===== config.mk =====
export PLATFORM = ihp-sg13g2
export DESIGN_NAME = logic_block_s
export DESIGN_NICKNAME = d
export VERILOG_FILES = /design/src/rtl/logic_block_pkg.sv /design/src/rtl/full_adder.sv /design/src/rtl/logic_block_s.sv
export SDC_FILE = /design/constraint.sdc
export NUM_CORES = 1
export LEC_CHECK = 0
export BUFFER_PORTS_ARGS = -buffer_cell sg13g2_buf_1
export CORE_MARGIN = 20
export CORE_UTILIZATION = 45
export DETAILED_ROUTE_END_ITERATION = 10
export PLACE_DENSITY = 0.66
export SYNTH_ARGS = -nofsm -noshare
export SYNTH_HDL_FRONTEND = slang
export SYNTH_SLANG_ARGS = --single-unit

===== constraint.sdc =====
create_clock -name clk -period 1.2 [get_ports clk]
set_input_delay 0.18 -clock clk [delete_from_list [all_inputs] [get_ports clk]]
set_output_delay 0.18 -clock clk [all_outputs]
set_load 0.03 [all_outputs]

===== src/rtl/logic_block_pkg.sv =====
// logic_block_pkg: shared width and mode encodings for the registered ALU
package logic_block_pkg;
  localparam int WIDTH = 8;
  localparam logic [1:0] MODE_ADD = 2'b00;
  localparam logic [1:0] MODE_SUB = 2'b01;
  localparam logic [1:0] MODE_AND = 2'b10;
  localparam logic [1:0] MODE_XOR = 2'b11;
endpackage


===== src/rtl/full_adder.sv =====
// full_adder: single-bit gate-level adder used in the ripple chain
module full_adder (
  input  logic a,
  input  logic b,
  input  logic c,
  output logic s,
  output logic co
);
  assign s  = a ^ b ^ c;
  assign co = (a & b) | (a & c) | (b & c);
endmodule


===== src/rtl/logic_block_s.sv =====
// logic_block_s: structural ALU, ripple-carry adder plus per-bit gates and mux
module logic_block_s
  import logic_block_pkg::*;
(
  input  logic             clk,
  input  logic             rst_n,
  input  logic [WIDTH-1:0] A,
  input  logic [WIDTH-1:0] B,
  input  logic             Ci,
  input  logic [1:0]       m,
  output logic [WIDTH-1:0] W,
  output logic             Co
);
  logic [WIDTH:0]   c;
  logic [WIDTH-1:0] bx, s, nw;
  logic             nco;
  assign c[0] = Ci;
  // inverting B turns the adder into A + ~B + Ci for subtraction
  assign bx = B ^ {WIDTH{m == MODE_SUB}};
  for (genvar i = 0; i < WIDTH; i++) begin : g_bit
    full_adder fa (.a(A[i]), .b(bx[i]), .c(c[i]), .s(s[i]), .co(c[i+1]));
    assign nw[i] = m[1] ? (m[0] ? A[i] ^ B[i] : A[i] & B[i]) : s[i];
  end
  assign nco = ~m[1] & c[WIDTH];
  always_ff @(posedge clk or negedge rst_n)
    if (!rst_n) {Co, W} <= '0;
    else {Co, W} <= {nco, nw};
endmodule


==> impl_summary.log <==
INFO  metric first_pass_iteration_count_of_the_detailed_router = 4
INFO  metric dr_total_vias = 1742
INFO  metric seq_area_frac_synth = 17.7%
INFO  metric layout.cell_area.non_filler = 0.00337 mm^2
INFO  metric synth_common_cells = 22 x sg13g2_a21oi_1, 22 x sg13g2_o21ai_1, 19 x sg13g2_nand3_1
INFO  metric die_ar = 0.0131 mm^2
INFO  metric failed_checks = negative setup slack
INFO  metric num-fill-cells = 285
INFO  metric totalPowerFinal = 1.16 mW
INFO  metric fanout_violations = 0
INFO  metric yosys_warnings = 1
INFO  metric grtUsageTotal = 6.08%
INFO  metric synth.largest_area_cell = sg13g2_dfrbpq_1
INFO  metric power.share.sequential = 40.6%
INFO  metric critical_path.endpoint_type = register
INFO  metric power.switching_fraction = 32.0%
INFO  metric syn-cell-area = 0.00249 mm^2
INFO  metric drt_metal2_wl = 3000 um
INFO  metric hold-path-endpoint = Co$_DFF_PN0_
INFO  metric slew-limit-headroom = 92.8%
INFO  metric synth_top_cell_area_share = ~18%
INFO  metric multi_input_area = around 0.0019 mm^2
INFO  metric power_switching = 373 uW
INFO  metric power.density = 346 mW/mm^2
INFO  metric syn_area_cell = between 10 and 15 um^2
INFO  metric combinationalPowerShare = 45.5%
INFO  metric leakage_dissipation = approximately 120 nW
INFO  metric clock_tree_from_tritoncts = built
INFO  metric crit_fanout = 5
INFO  metric route.top_layer_used = Metal4
INFO  metric postLayoutCoreUtil = 66.9%
INFO  metric detailedPlace.worstSlack = -0.339 ns
INFO  metric timing.critical_path.arrival = 1.33 ns
INFO  metric hold_path.startpoint = A[7]
INFO  metric slew_violations = 0
INFO  metric cts.sinks = 9
INFO  metric ys_ff_latch = 9
INFO  metric net_count_after_synthesis = 238
INFO  metric setup.worst_path.start_class = input port
INFO  metric syn_inst = 217
INFO  metric antenna_left = 0
INFO  metric worst_case_vdd_ir_drop = 1740 uV
INFO  metric wl_metal3 = 2530 um
INFO  metric design.portCount = 30
INFO  metric synth.mux.area_fraction = under 10%
INFO  metric area_growth_syn_to_layout = 35.2%
INFO  metric layout_worst_path_cycle_share = 107%
INFO  metric antenna_cells_inserted = 0
INFO  metric clock_power_share = 13.9%
INFO  metric synthSimpleGateAreaFrac = between 30 and 40%
INFO  metric dieWidth = about 110 um
INFO  metric cts_hold_buf = 0
INFO  metric drive_gt1_share = 11.9%
INFO  metric avgViaCountPerCell = 5.60
INFO  metric whs_path_depth = 3
INFO  metric initial_antenna_violation_count = 0
INFO  metric placedInstanceArea = 0.00308 mm^2
INFO  metric grt_start_max_net_pins = 9
INFO  metric grt_setup_unrepaired = true
INFO  metric maxCapViolCount = 0
INFO  metric synth_comb_area_leader = simple AND/OR/NAND/NOR gates
INFO  metric hold_ws = 0.221 ns
INFO  metric report.final.hold_viol_count = 0
INFO  metric hold_class = input port to register
INFO  metric hpwlAfterDp = between 4000 and 5000 um
INFO  metric totalWireLength = 5720 um
INFO  metric h-tree-depth = 1
INFO  metric wl_per_cell = between 15 and 20 um
INFO  metric setup_viol = 7
INFO  metric finalWorstPathRequiredPeriod = between 1 and 1.5 ns
INFO  metric die_height = 114 um
INFO  metric detailedRoute.firstIterationViolations = roughly 130
INFO  metric row_count = 18
INFO  metric route.metal4.wl = 186 um
INFO  metric seq_area = 441 um^2
INFO  metric num-nets-final = about 330
INFO  metric setup.worst_path.class = input port to register
INFO  metric routabilityCongestion = about 0.5
INFO  metric max-clock-path-buffers = 2
INFO  metric status = finished, violations left
INFO  metric starting_utilization_of_the_core_area = 49.5%
INFO  metric timing.fmax = 782 MHz
INFO  metric synth_top_cells_by_area = sg13g2_dfrbpq_1 18%, sg13g2_xnor2_1 10%, sg13g2_a21oi_1 8.0%
INFO  metric grt_remaining_overflow = 0
INFO  metric taps = 0
INFO  metric worstPathRequired = 1.25 ns
INFO  metric grt_pass1_wl = 9370 um
INFO  metric number_of_different_library_cells_in_the_post_synthesis_netlist = 28
INFO  metric clk_pin_slew = ~0.040 ns
INFO  metric ys.flop_type = sg13g2_dfrbpq_1
INFO  metric first_global_vias = about 1800
INFO  metric cts_root_buf = sg13g2_buf_4
INFO  metric drcViolationCount = 0
INFO  metric tightestPinTransition = 0.182 ns
INFO  metric tritoncts.num_buffers = 3
INFO  metric share_of_the_synthesized_area_in_compound_gates_ao_oa_aoi_oai = 25.1%
INFO  metric numPortBuffers = 29
INFO  metric area_share_of_xor_xnor_cells_in_the_synthesized_design = 11.7%
INFO  metric setup_slack = -0.0796 ns
INFO  metric p_int = around 790 uW
INFO  metric core_area = 0.00503 mm^2
sequential cells by signal, summed over array words and instances (netlist names):
register,flops
Co,1
W,8
what timing repair did:
action,4_1_cts,5_1_grt
setup endpoints to repair,7,8
setup buffers,8,5
pin swaps,13,19
resized for setup,17,7
worst max-delay path by stage:
stage               startpoint             end  slack [ns]  cells past startpoint
floorplan                 A[3]  W[7]$_DFF_PN0_       0.003                      9
global placement          m[1]  W[7]$_DFF_PN0_       -0.39                     10
detailed placement        m[1]  W[7]$_DFF_PN0_       -0.34                     10
CTS                       m[1]  W[6]$_DFF_PN0_       -0.09                     12
global route              m[1]  W[6]$_DFF_PN0_       -0.20                     12
finish                    m[1]  W[6]$_DFF_PN0_       -0.08                     12
stage by stage:
step / TNS [ns] / std cells
after floorplan: 0 / 217
after global placement: -2.21 / 295
after detailed placement: -2.20 / 295
after CTS: -0.225 / 306
after global routing: -1.01 / 311
final: -0.296 / 311
placed cells by master, fill, tap and decap left out, types with 10 or more instances in the layout:
cell             n
sg13g2_buf_2    10
sg13g2_o21ai_1  22
sg13g2_xnor2_1  18
sg13g2_nor2_1   13
sg13g2_nand3_1  19
sg13g2_nand2_1  16
sg13g2_or2_1    10
sg13g2_a21oi_1  19
sg13g2_inv_1    12
sg13g2_buf_1    87
cell families after synthesis:
group / after synthesis
AND/OR/NAND/NOR: 97
AO/OA/AOI/OAI: 62
buffers and inverters: 25
XOR/XNOR: 20
flip-flops: 9
multiplexers: 4
layer usage:
metal,track usage (%),vias up
Metal4,0,0
Metal2,15.6,754
Metal3,9.45,37
Metal5,0,-
Metal1,-,951
power by group through the flow:
stage | Clock (mW) | Combinational, mW | Sequential (mW)
2_1_floorplan | 0 | 0.273 | 0.528
3_3_place_gp | 0 | 0.478 | 0.477
3_5_place_dp | 0 | 0.482 | 0.477
4_1_cts | 0.167 | 0.511 | 0.473
5_1_grt | 0.181 | 0.585 | 0.476
6_report | 0.162 | 0.530 | 0.472
worst max-delay path, cell delays in order:
cell and delay (ns):
sg13g2_buf_16 0.06, sg13g2_buf_1 0.07, sg13g2_nor2b_2 0.09, sg13g2_buf_8 0.10
sg13g2_mux2_1 0.11, sg13g2_nand4_1 0.16, sg13g2_nand3_1 0.07, sg13g2_nand4_1 0.19
sg13g2_buf_1 0.12, sg13g2_or2_1 0.10, sg13g2_nand3_1 0.04, sg13g2_o21ai_1 0.04
layout make-up:
type,count,area share (%)
timing repair buffer,104,27.0
clock inverter,1,0.162
clock buffer,3,1.29
multi-input combinational,183,56.7
sequential,9,13.1
inverter,11,1.78
Power figures use the tool's default switching activity.
